<file path="src/rtl/brightness_scheduler_if.sv">
// Bus bundle between the brightness scheduler and its loader, systolic array
// and output RAM. The scheduler side uses the master modport.
interface brightness_scheduler_if #(
   parameter int RAM_ADDR_WIDTH = 6,
   parameter int RAM_DATA_WIDTH = 8,
   parameter int PE_DATA_WIDTH  = 16,
   parameter int LANES          = 4
);
   logic                             start;
   logic [PE_DATA_WIDTH-1:0]         brightness;
   logic                             loader_start;
   logic [PE_DATA_WIDTH*LANES-1:0]   loader_data;
   logic                             loader_valid;
   logic [PE_DATA_WIDTH*LANES-1:0]   pe_data;
   logic [LANES-1:0]                 pe_valid;
   logic [PE_DATA_WIDTH-1:0]         pe_offset;
   logic [PE_DATA_WIDTH*LANES-1:0]   pe_result;
   logic                             pe_result_valid;
   logic                             wr_en;
   logic [RAM_ADDR_WIDTH-1:0]        wr_addr;
   logic [RAM_DATA_WIDTH-1:0]        wr_data;
   logic                             busy;
   logic                             done;
   logic                             error;

   modport master (
      input  start, brightness, loader_data, loader_valid, pe_result, pe_result_valid,
      output loader_start, pe_data, pe_valid, pe_offset,
             wr_en, wr_addr, wr_data, busy, done, error
   );

   modport slave (
      output start, brightness, loader_data, loader_valid, pe_result, pe_result_valid,
      input  loader_start, pe_data, pe_valid, pe_offset,
             wr_en, wr_addr, wr_data, busy, done, error
   );
endinterface

</file>
<file path="src/rtl/brightness_scheduler.sv">
// Full-frame brightness pass sequencer: starts the loader, skews loader blocks
// into the systolic array, then saturates array results and writes them back
// one pixel per cycle.
module brightness_scheduler #(
   parameter int RAM_ADDR_WIDTH = 6,
   parameter int RAM_DATA_WIDTH = 8,
   parameter int PE_DATA_WIDTH  = 16,
   parameter int LANES          = 4
) (
   input logic                    clk,
   input logic                    reset,
   brightness_scheduler_if.master bus
);
   localparam int BLK_W = PE_DATA_WIDTH * LANES;
   localparam int LW    = (LANES > 1) ? $clog2(LANES) : 1;

   typedef enum logic [1:0] {IDLE, RUN, FINISH} state_t;

   state_t                    state;

   // input queue (2 blocks); an empty queue passes a pushed block straight through
   logic [BLK_W-1:0]          in_mem [2];
   logic                      in_rd;
   logic                      in_wr;
   logic [1:0]                in_cnt;

   // result queue (2 blocks); the head stays resident until its last lane is written
   logic [BLK_W-1:0]          res_mem [2];
   logic                      res_rd;
   logic                      res_wr;
   logic [1:0]                res_cnt;

   logic [LW-1:0]             lane;
   logic [RAM_ADDR_WIDTH-1:0] base;

   logic                      run;
   logic                      in_push;
   logic                      in_pop;
   logic                      in_issue;
   logic                      in_drop;
   logic                      in_store;
   logic [BLK_W-1:0]          in_head;
   logic                      res_push;
   logic                      res_avail;
   logic                      res_pop;
   logic                      res_drop;
   logic                      res_store;
   logic [BLK_W-1:0]          res_head;
   logic [PE_DATA_WIDTH-1:0]  res_word;
   logic [RAM_DATA_WIDTH-1:0] sat_data;
   logic                      last_write;

   // queue control, writer lane selection and saturation
   always_comb begin
      run        = (state == RUN);

      in_push    = run && bus.loader_valid;
      in_pop     = run && (in_cnt != 2'd0);
      in_issue   = in_pop || in_push;
      in_head    = (in_cnt == 2'd0) ? bus.loader_data : in_mem[in_rd];
      in_drop    = in_push && (in_cnt == 2'd2) && !in_pop;
      in_store   = in_push && !in_drop && (in_cnt != 2'd0);

      res_push   = run && bus.pe_result_valid;
      res_avail  = run && ((res_cnt != 2'd0) || res_push);
      res_head   = (res_cnt == 2'd0) ? bus.pe_result : res_mem[res_rd];
      res_pop    = run && (res_cnt != 2'd0) && (lane == LW'(LANES - 1));
      res_drop   = res_push && (res_cnt == 2'd2) && !res_pop;
      res_store  = res_push && !res_drop;

      res_word   = res_head[lane*PE_DATA_WIDTH +: PE_DATA_WIDTH];
      if (res_word[PE_DATA_WIDTH-1])
         sat_data = '0;
      else if (|res_word[PE_DATA_WIDTH-2:RAM_DATA_WIDTH])
         sat_data = '1;
      else
         sat_data = res_word[RAM_DATA_WIDTH-1:0];

      last_write = bus.wr_en && (bus.wr_addr == '1);
   end

   // control FSM, queues and the registered write port
   always_ff @(posedge clk) begin
      if (reset) begin
         state            <= IDLE;
         bus.loader_start <= 1'b0;
         bus.pe_offset    <= '0;
         bus.wr_en        <= 1'b0;
         bus.wr_addr      <= '0;
         bus.wr_data      <= '0;
         bus.busy         <= 1'b0;
         bus.done         <= 1'b0;
         bus.error        <= 1'b0;
         in_rd            <= 1'b0;
         in_wr            <= 1'b0;
         in_cnt           <= 2'd0;
         res_rd           <= 1'b0;
         res_wr           <= 1'b0;
         res_cnt          <= 2'd0;
         lane             <= '0;
         base             <= '0;
      end else begin
         bus.loader_start <= 1'b0;

         if (in_store) begin
            in_mem[in_wr] <= bus.loader_data;
            in_wr         <= ~in_wr;
         end
         if (in_pop)
            in_rd <= ~in_rd;
         in_cnt <= in_cnt + 2'(in_store) - 2'(in_pop);

         if (res_store) begin
            res_mem[res_wr] <= bus.pe_result;
            res_wr          <= ~res_wr;
         end
         if (res_pop)
            res_rd <= ~res_rd;
         res_cnt <= res_cnt + 2'(res_store) - 2'(res_pop);

         if (in_drop || res_drop)
            bus.error <= 1'b1;

         if (res_avail) begin
            bus.wr_en   <= 1'b1;
            bus.wr_addr <= base | RAM_ADDR_WIDTH'(lane);
            bus.wr_data <= sat_data;
            if (lane == LW'(LANES - 1)) begin
               lane <= '0;
               base <= base + RAM_ADDR_WIDTH'(LANES);
            end else begin
               lane <= lane + 1'b1;
            end
         end else begin
            bus.wr_en <= 1'b0;
         end

         // placed last so the start-of-pass clears override the queue updates above
         case (state)
            IDLE: begin
               if (bus.start) begin
                  state            <= RUN;
                  bus.pe_offset    <= bus.brightness;
                  bus.loader_start <= 1'b1;
                  bus.busy         <= 1'b1;
                  bus.done         <= 1'b0;
                  bus.error        <= 1'b0;
                  in_rd            <= 1'b0;
                  in_wr            <= 1'b0;
                  in_cnt           <= 2'd0;
                  res_rd           <= 1'b0;
                  res_wr           <= 1'b0;
                  res_cnt          <= 2'd0;
                  lane             <= '0;
                  base             <= '0;
               end
            end
            RUN: begin
               if (last_write)
                  state <= FINISH;
            end
            FINISH: begin
               state    <= IDLE;
               bus.busy <= 1'b0;
               bus.done <= 1'b1;
            end
            default: state <= IDLE;
         endcase
      end
   end

   // per-lane skew line: lane g is delayed g extra cycles behind lane 0
   for (genvar g = 0; g < LANES; g++) begin : g_skew
      logic [g:0][PE_DATA_WIDTH-1:0] sd;
      logic [g:0]                    sv;

      if (g == 0) begin : g_first
         // lane 0 registers the issued word directly
         always_ff @(posedge clk) begin
            if (reset) begin
               sd <= '0;
               sv <= '0;
            end else begin
               sd[0] <= in_head[0 +: PE_DATA_WIDTH];
               sv[0] <= in_issue;
            end
         end
      end else begin : g_rest
         // later lanes shift the issued word through g additional stages
         always_ff @(posedge clk) begin
            if (reset) begin
               sd <= '0;
               sv <= '0;
            end else begin
               sd <= {sd[g-1:0], in_head[g*PE_DATA_WIDTH +: PE_DATA_WIDTH]};
               sv <= {sv[g-1:0], in_issue};
            end
         end
      end

      assign bus.pe_data[g*PE_DATA_WIDTH +: PE_DATA_WIDTH] = sd[g];
      assign bus.pe_valid[g]                               = sv[g];
   end
endmodule

</file>
<file path="src/flat_wrapper.sv">
// flat-port wrapper written by rule: the top's interface ports become plain ports
module brightness_scheduler_flat 
#(
   parameter int RAM_ADDR_WIDTH = 6,
   parameter int RAM_DATA_WIDTH = 8,
   parameter int PE_DATA_WIDTH  = 16,
   parameter int LANES          = 4
)
  (clk, reset, bus_start, bus_brightness, bus_loader_data, bus_loader_valid, bus_pe_result, bus_pe_result_valid, bus_loader_start, bus_pe_data, bus_pe_valid, bus_pe_offset, bus_wr_en, bus_wr_addr, bus_wr_data, bus_busy, bus_done, bus_error);
  brightness_scheduler_if #(.RAM_ADDR_WIDTH(RAM_ADDR_WIDTH), .RAM_DATA_WIDTH(RAM_DATA_WIDTH), .PE_DATA_WIDTH(PE_DATA_WIDTH), .LANES(LANES)) bus_i ();
  input logic clk;
  input logic reset;
  input wire logic [$bits(bus_i.start)-1:0] bus_start;
  input wire logic [$bits(bus_i.brightness)-1:0] bus_brightness;
  input wire logic [$bits(bus_i.loader_data)-1:0] bus_loader_data;
  input wire logic [$bits(bus_i.loader_valid)-1:0] bus_loader_valid;
  input wire logic [$bits(bus_i.pe_result)-1:0] bus_pe_result;
  input wire logic [$bits(bus_i.pe_result_valid)-1:0] bus_pe_result_valid;
  output wire logic [$bits(bus_i.loader_start)-1:0] bus_loader_start;
  output wire logic [$bits(bus_i.pe_data)-1:0] bus_pe_data;
  output wire logic [$bits(bus_i.pe_valid)-1:0] bus_pe_valid;
  output wire logic [$bits(bus_i.pe_offset)-1:0] bus_pe_offset;
  output wire logic [$bits(bus_i.wr_en)-1:0] bus_wr_en;
  output wire logic [$bits(bus_i.wr_addr)-1:0] bus_wr_addr;
  output wire logic [$bits(bus_i.wr_data)-1:0] bus_wr_data;
  output wire logic [$bits(bus_i.busy)-1:0] bus_busy;
  output wire logic [$bits(bus_i.done)-1:0] bus_done;
  output wire logic [$bits(bus_i.error)-1:0] bus_error;
  assign bus_i.start = bus_start;
  assign bus_i.brightness = bus_brightness;
  assign bus_i.loader_data = bus_loader_data;
  assign bus_i.loader_valid = bus_loader_valid;
  assign bus_i.pe_result = bus_pe_result;
  assign bus_i.pe_result_valid = bus_pe_result_valid;
  assign bus_loader_start = bus_i.loader_start;
  assign bus_pe_data = bus_i.pe_data;
  assign bus_pe_valid = bus_i.pe_valid;
  assign bus_pe_offset = bus_i.pe_offset;
  assign bus_wr_en = bus_i.wr_en;
  assign bus_wr_addr = bus_i.wr_addr;
  assign bus_wr_data = bus_i.wr_data;
  assign bus_busy = bus_i.busy;
  assign bus_done = bus_i.done;
  assign bus_error = bus_i.error;
  brightness_scheduler #(.RAM_ADDR_WIDTH(RAM_ADDR_WIDTH), .RAM_DATA_WIDTH(RAM_DATA_WIDTH), .PE_DATA_WIDTH(PE_DATA_WIDTH), .LANES(LANES)) u_core (.clk(clk), .reset(reset), .bus(bus_i));
endmodule
</file>
<file path="config.mk">
export PLATFORM = asap7
export DESIGN_NAME = brightness_scheduler_flat
export DESIGN_NICKNAME = d
export VERILOG_FILES = /design/src/rtl/brightness_scheduler_if.sv /design/src/rtl/brightness_scheduler.sv /design/src/flat_wrapper.sv
export SDC_FILE = /design/constraint.sdc
export NUM_CORES = 1
export LEC_CHECK = 0
export ABC_AREA = 1
export BUFFER_PORTS_ARGS = -buffer_cell BUFx2_ASAP7_75t_R
export CAP_MARGIN = 40
export CORE_MARGIN = 1
export CORE_UTILIZATION = 50
export CORNER = BC
export DETAILED_ROUTE_END_ITERATION = 10
export GPL_ROUTABILITY_DRIVEN = 0
export PLACE_DENSITY = 0.72
export SLEW_MARGIN = 20
export SYNTH_ARGS = -nofsm -noshare
export SYNTH_HDL_FRONTEND = slang
export SYNTH_SLANG_ARGS = --single-unit
</file>
<file path="constraint.sdc">
# times in ps, capacitances in fF
create_clock -name clk -period 460 [get_ports clk]
set_input_delay 46 -clock clk [delete_from_list [all_inputs] [get_ports clk]]
set_output_delay 46 -clock clk [all_outputs]
set_load 1 [all_outputs]
</file>
==> qor.txt, run 1 <==
post-synthesis area per instance: 0.135 sq um
Post-synth ARST share: 0%
cell at the slowest stage of the critical path: OR3x4
Clk pwr share: 34.3%
crit path buf inv count: 1
Slew Limit Headroom: 46.5%
die area: 663 sq um
Crit path required time: 523 ps
Final Hold Vio Count: 0
global-route usage over all layers: 10.1%
Die Y: 25.8 um
synthesized area: 282 sq um
Max Cap Viol: 0
CP peak stage delay: 74 ps
RSZ-0062 raised after global routing: no
number of diodes: 0
Peak VDD IR: 3.64 mV
drt pass-1 iters: 6
worst-path fanout max: 71
Clk pin slew, worst setup/hold paths: 15 ps
Int Pwr: 2.59 mW
CP Cell Sequence: NOR2x2 > OR5x1 > NAND2x1 > OR3x4 > BUFx3 > NAND2x1 > OA21x2
max frequency: 2.75 GHz
crit-path most repeated cell: NAND2x1
Slew @ Worst Pin: 171 ps
area of the multi-input gates: 122 sq um
# DRC: 0
largest net degree at the start of global routing: 72
Hold WC Path Type: in -> reg
Skew-Pair Late Insertion Delay: 74 ps
Worst R2R Start: u_core.lane[0]$_SDFF_PP0_
Post-Syn Nets: 2,242
Row Count: 87
Antenna Nets Post-Route: 0
Net Switching: 0.833 mW
Pleak: 206 nW
largest family of logic cells by synthesized area: compound AO/OA/AOI/OAI gates
post-DR vias/cell: 6.88
Fill cells: 2,686
startpoint types: register
final number of setup-violating endpoints: 0
status: finished clean
Final HPWL DP: 3690 um
Hold Crit Depth: 3
clock sinks: 471
Compound-Gate Fraction of Synth Area: 23.7%
synthesized flop and latch total: 471
Adder-Cell Fraction of Synth Area: 0%
CP Depth: 7
clk buf depth: 3
Worst Setup End Kind: register
Net count, final: 2,638
synth top area cells: DFFHQNx1 49%, OA21x2 9.4%, NOR2x1 8.9%, AO21x1 6.6%, NAND2x1 5.5%
first-pass GRT wire length: 8860 um
xor/xnor share of the synthesized area: 0.398%
Gates resized, CTS repair: 0
vias in the first global route: 17,500
clock skew: 8.02 ps
Syn Inst Count: 2,093
critical path type: reg -> reg
Tmin final: 363 ps
Initial DRC Count: 341
Num CTS Buffers: 25
synth warn: 1
sequential share of the synthesized area: 48.7%
initial core utilization: 50.7%
R2R setup slack: 97 ps
Comb power frac: 13.5%
Simple-Gate Fraction of Synth Area: 18.8%
clock root cell: BUFx8
Final period util: 79.0%
Register-to-Register Path Depth: 7
final WL: 5700 um
hold path startpoint: bus_pe_result[15]
setup TNS: 0 ps
Sequential cell area: 137 sq um
utilization after layout: 58.6%
WL/cell: 2.13 um
Die X: 25.8 um
Ports: 252
library cells used by synthesis: 32
area leader, netlist: DFFHQNx1
share of the synthesized area in the top cell type: 48.7%
crit path DAT: 426 ps
reg-to-reg endpoint: u_core.res_mem[0][11]$_DFFE_PP_
Slew Limit Fails: 0
sequential share of power: 52.2%
Hold EP: u_core.res_mem[1][15]$_DFFE_PP_
pwr dens: 10,500 mW/mm^2
H-tree Lvls: 1
top_reg_cell synth: DFFHQNx1
ratio of cells with drive above 1 in the final layout: 39.6%
Core ar.: 557 sq um
Sw Ratio: 24.3%
total congestion overflow: 0
number of port buffers: 251
via count: 18,400
Worst path top cell family by delay: simple AND/OR/NAND/NOR gates
CTS tree: done
area delta synth->final: 15.5%
[worst min-delay path: cells and delay by family]
family | cells | cell delay [ps]
buffers and inverters | 2 | 26
AOI/OAI and AO/OA | 1 | 17
[metal layers]
metal  wire length [um]  track usage (%)  part of all wire, %  up-vias
M7                    0                0                    0        -
M6                    0                0                    0        0
M5                  199             2.25                  3.5        2
M4                  431             2.36                  7.6      195
M3                 2820             21.1                   49      868
M2                 2260             23.1                   40     9918
M1                    -                -                    -     7457
[cell families after synthesis]
group | count (synthesis)
compound gates | 654
simple gates | 597
flops | 471
buf+inv | 364
xor+xnor | 7
[repair_timing]
item                                   in CTS  in global routing
setup buffers                               0                  0
endpoints found under the hold margin     333                 43
hold buffers                              250                 28
[how the worst max path moves through the flow]
stage	endpoint	slack, ps	from
6_report	u_core.res_mem[0][11]$_DFFE_PP_	97	u_core.lane[0]$_SDFF_PP0_
5_1_grt	u_core.res_mem[0][13]$_DFFE_PP_	91	u_core.lane[0]$_SDFF_PP0_
4_1_cts	u_core.bus.wr_data[3]$_SDFFE_PP0P_	110	u_core.lane[0]$_SDFF_PP0_
3_5_place_dp	u_core.res_mem[0][12]$_DFFE_PP_	112	u_core.lane[0]$_SDFF_PP0_
3_3_place_gp	u_core.bus.wr_data[7]$_SDFFE_PP0P_	117	u_core.lane[0]$_SDFF_PP0_
2_1_floorplan	u_core.bus.wr_data[0]$_SDFFE_PP0P_	245	u_core.res_cnt[0]$_SDFF_PP0_
[cell type report]
cell class | instances | share of cell area (%)
Multi-Input combinational cell | 1258 | 37.3
Inverter | 176 | 2.39
Sequential cell | 471 | 42.1
Clock buffer | 33 | 2.90
Tap cell | 174 | 1.56
Clock inverter | 13 | 0.510
Timing Repair Buffer | 557 | 13.2
[flip-flops by register name, summed over array words and instances, names as in the netlist, 2 cells and up]
name,cells
u_core.base,4
u_core.bus.pe_data,48
u_core.bus.pe_offset,16
u_core.bus.wr_addr,6
u_core.bus.wr_data,8
u_core.g_skew.sd,112
u_core.g_skew.sv,4
u_core.in_cnt,2
u_core.in_mem,128
u_core.lane,2
u_core.res_cnt,2
u_core.res_mem,128
u_core.state,2
[power groups by stage]
stage	clock network (mW)	registers (mW)	logic, mW
4_1_cts	1.18	1.79	0.457
3_3_place_gp	0	1.84	0.402
3_5_place_dp	0	1.84	0.408
5_1_grt	1.22	1.79	0.484
2_1_floorplan	0	1.83	0.333
6_report	1.17	1.78	0.463
[Yosys cell counts (3+ instances only)]
| cell type | number |
|---|---|
| AOI21x1 | 93 |
| NOR3x1 | 8 |
| INVx1 | 173 |
| OR2x2 | 4 |
| OAI21x1 | 48 |
| AND2x2 | 93 |
| BUFx6f | 16 |
| AO21x1 | 212 |
| BUFx4f | 5 |
| OA21x2 | 259 |
| AOI211x1 | 5 |
| NAND2x1 | 176 |
| NOR2x1 | 288 |
| XOR2x2 | 7 |
| DFFHQNx1 | 471 |
| BUFx3 | 29 |
| AND3x1 | 19 |
| NAND3x1 | 3 |
| BUFx2 | 136 |
| AOI22x1 | 4 |
| AO21x2 | 3 |
| AO22x1 | 18 |
| OA211x2 | 11 |
[layout by cell type (no fill, tap or decap), drive strengths merged, types with 11 or more instances in the layout]
cell type,instances
DFFHQN,471
NAND2,176
OA211,11
AO21,215
INV,187
AND3,19
NOR2,289
AND2,93
AOI21,93
AO22,18
OA21,259
OAI21,48
BUF,590
[stage by stage]
step / instances / power, mW / worst slack (ps) / hold WS, ps / instance area (sq um)
global placement: 2350 / 2.24 / 117 / 32.9 / 292
finish: 2682 / 3.42 / 96.7 / 3.13 / 326
floorplan: 2093 / 2.16 / 245 / 32.8 / 282
global route: 2682 / 3.49 / 91.4 / 0.405 / 326
CTS: 2654 / 3.43 / 110 / 0.0116 / 324
detailed placement: 2358 / 2.24 / 112 / 33.1 / 295
Power figures use the tool's default switching activity.
==> run 2: changes to the inputs <==
--- a/config.mk
+++ b/config.mk
@@ -13,7 +13,7 @@
 export CORNER = BC
 export DETAILED_ROUTE_END_ITERATION = 10
 export GPL_ROUTABILITY_DRIVEN = 0
-export PLACE_DENSITY = 0.72
+export PLACE_DENSITY = 0.74
 export SLEW_MARGIN = 20
 export SYNTH_ARGS = -nofsm -noshare
 export SYNTH_HDL_FRONTEND = slang
==> constraint.sdc (replaced) <==
# times in ps, capacitances in fF
create_clock -name clk -period 330 [get_ports clk]
set_input_delay 33 -clock clk [delete_from_list [all_inputs] [get_ports clk]]
set_output_delay 33 -clock clk [all_outputs]
set_load 1 [all_outputs]
==> run 2 against run 1 <==
Effect of this change: non-clock buffer count up 258; hold slack worse by 3.9 ps; largest cell class unchanged; utilization up 3.2 points; die area unchanged; the flow now finishes with violations (negative hold slack); combinational power up 57%; critical endpoint is now u_core.res_mem[0][15]$_DFFE_PP_.
==> qor.txt, run 2 (synthesized netlist as in run 1, its figures left out) <==
Skew-Pair Late Insertion Delay: 77 ps (was 74 ps)
Core ar.: 557 sq um (unchanged)
final WL: 5960 um (was 5700 um)
startpoint types: register (unchanged)
RSZ-0062 raised after global routing: no (unchanged)
via count: 19,700 (was 18,400)
clock sinks: 471 (unchanged)
crit path DAT: 348 ps (was 426 ps)
number of port buffers: 251 (unchanged)
Slew Limit Headroom: 16.5% (was 46.5%)
Final Hold Vio Count: 3 (was 0)
ratio of cells with drive above 1 in the final layout: 45.1% (was 39.6%)
worst-path fanout max: 46 (was 71)
WHS: -0.738 ps (was 3.13 ps)
vias in the first global route: 18,900 (was 17,500)
Final period util: 85.1% (was 79.0%)
Net count, final: 2,896 (was 2,638)
Register-to-Register Path Depth: 9 (was 7)
Initial DRC Count: 326 (was 341)
clk buf depth: 3 (unchanged)
Max Cap Viol: 0 (unchanged)
die area: 663 sq um (unchanged)
H-tree Lvls: 1 (unchanged)
drt pass-1 iters: 4 (was 6)
Ports: 252 (unchanged)
total congestion overflow: 0 (unchanged)
Die Y: 25.8 um (unchanged)
top flop regs: u_core.in_mem x128, u_core.res_mem x128, u_core.g_skew.sd x112 (unchanged)
final number of setup-violating endpoints: 0 (unchanged)
# DRC: 0 (unchanged)
reg-to-reg endpoint: u_core.res_mem[0][15]$_DFFE_PP_ (was u_core.res_mem[0][11]$_DFFE_PP_)
Slew @ Worst Pin: 267 ps (was 171 ps)
initial core utilization: 50.7% (unchanged)
global-route usage over all layers: 10.6% (was 10.1%)
area delta synth->final: 21.9% (was 15.5%)
status: finished with violations (was finished clean)
Hold WC Path Type: in -> reg (unchanged)
Fill cells: 2,646 (was 2,686)
number of diodes: 0 (unchanged)
max frequency: 3.56 GHz (was 2.75 GHz)
M2 WL: 2180 um (was 2260 um)
Tmin final: 281 ps (was 363 ps)
Worst R2R Start: u_core.state[0]$_SDFFE_PP0P_ (was u_core.lane[0]$_SDFF_PP0_)
Slew Limit Fails: 0 (unchanged)
WL/cell: 2.03 um (was 2.13 um)
Die X: 25.8 um (unchanged)
Peak VDD IR: 4.70 mV (was 3.64 mV)
Hold Crit Depth: 5 (was 3)
Row Count: 87 (unchanged)
most frequent cells in the layout: 779 x BUFx2, 471 x DFFHQNx1, 288 x NOR2x1 (was 529 x BUFx2, 471 x DFFHQNx1, 288 x NOR2x1)
pwr dens: 14,000 mW/mm^2 (was 10,500 mW/mm^2)
Clk pin slew, worst setup/hold paths: 16 ps (was 15 ps)
Hold EP: u_core.res_mem[0][24]$_DFFE_PP_ (was u_core.res_mem[1][15]$_DFFE_PP_)
M3 wire len: 3030 um (was 2820 um)
R2R setup slack: 49 ps (was 97 ps)
clock root cell: BUFx8 (unchanged)
most common cell after layout, fill and taps aside: BUFx2 (unchanged)
Crit path required time: 397 ps (was 523 ps)
Pleak: 223 nW (was 206 nW)
violated checks: negative hold slack
Antenna Nets Post-Route: 0 (unchanged)
Final HPWL DP: 3630 um (was 3690 um)
M4 WL post-DR: 566 um (was 431 um)
post-DR vias/cell: 6.72 (was 6.88)
Num CTS Buffers: 25 (unchanged)
clock skew: 9.03 ps (was 8.02 ps)
hold path startpoint: bus_pe_result[24] (was bus_pe_result[15])
Worst Setup End Kind: register (unchanged)
Placement Cell Area: 295 sq um (about the same)
first-pass GRT wire length: 9370 um (was 8860 um)
Finished Cell Area: 344 sq um (was 326 sq um)
setup TNS: 0 ps (unchanged)
CTS tree: done (unchanged)
Design Power: 4.81 mW (was 3.42 mW)
Setup Fix Bufs, Post-CTS: 0 (unchanged)
critical path type: reg -> reg (unchanged)
largest net degree at the start of global routing: 76 (was 72)
[run 2: worst max path at each step]
stage	cells after the start	end	slack, ps	from
2_1_floorplan	10	u_core.bus.wr_data[0]$_SDFFE_PP0P_	115	u_core.res_cnt[0]$_SDFF_PP0_
3_3_place_gp	8	u_core.res_mem[0][53]$_DFFE_PP_	64	u_core.state[0]$_SDFFE_PP0P_
3_5_place_dp	8	u_core.res_mem[0][55]$_DFFE_PP_	62	u_core.state[0]$_SDFFE_PP0P_
4_1_cts	9	u_core.res_mem[0][18]$_DFFE_PP_	55	u_core.state[0]$_SDFFE_PP0P_
5_1_grt	10	u_core.in_mem[1][33]$_DFFE_PP_	41	u_core.state[0]$_SDFFE_PP0P_
6_report	9	u_core.res_mem[0][15]$_DFFE_PP_	49	u_core.state[0]$_SDFFE_PP0P_
[run 2: repair_timing]
action	in CTS	in global routing
endpoints found under the hold margin	350	53
resized for setup	0	0
hold buffers	483	43
[run 2: final cells by class]
cell class                      count  area, sq um  area share [%]
Clock buffer                       37         9.64            2.80
Clock inverter                      7        0.860           0.250
Inverter                          176         7.79            2.26
Multi-Input combinational cell   1258          122            35.3
Sequential cell                   471          137            39.9
Tap cell                          174         5.07            1.47
Timing Repair Buffer              815         61.8            18.0
[run 2: power breakdown]
part | internal (mW) | switching, mW
logic | 0.435 | 0.293
registers | 2.39 | 0.0993
clock network | 0.832 | 0.760
[run 2: metal layers]
| layer | GRT usage [%] | up-vias | share of wire [%] |
|---|---|---|---|
| M7 | 0.00839 | - | 0 |
| M6 | 0 | 0 | 0 |
| M5 | 2.30 | 0 | 3.0 |
| M4 | 2.75 | 189 | 9.5 |
| M3 | 22.8 | 1029 | 51 |
| M2 | 23.4 | 10600 | 37 |
| M1 | - | 7971 | - |
[run 2: through the flow]
step,util [%],hold slack (ps),worst slack (ps),std cells
2_1_floorplan,-,32.8,115,2093
3_3_place_gp,52.8,32.9,63.6,2364
3_5_place_dp,53.0,33.1,62.5,2367
4_1_cts,61.2,-24.4,54.8,2894
5_1_grt,61.8,-0.581,40.9,2938
6_report,61.8,-0.738,49.2,2938
[run 2: worst max-delay path, cell delays in order, from the launching register on]
cell      delay, ps
DFFHQNx1         47
INVx1            10
NAND2x1          19
OR5x1            25
NAND2x1          14
OR3x4            65
BUFx6f           36
NAND2x1          12
OA21x2           17
BUFx2            12
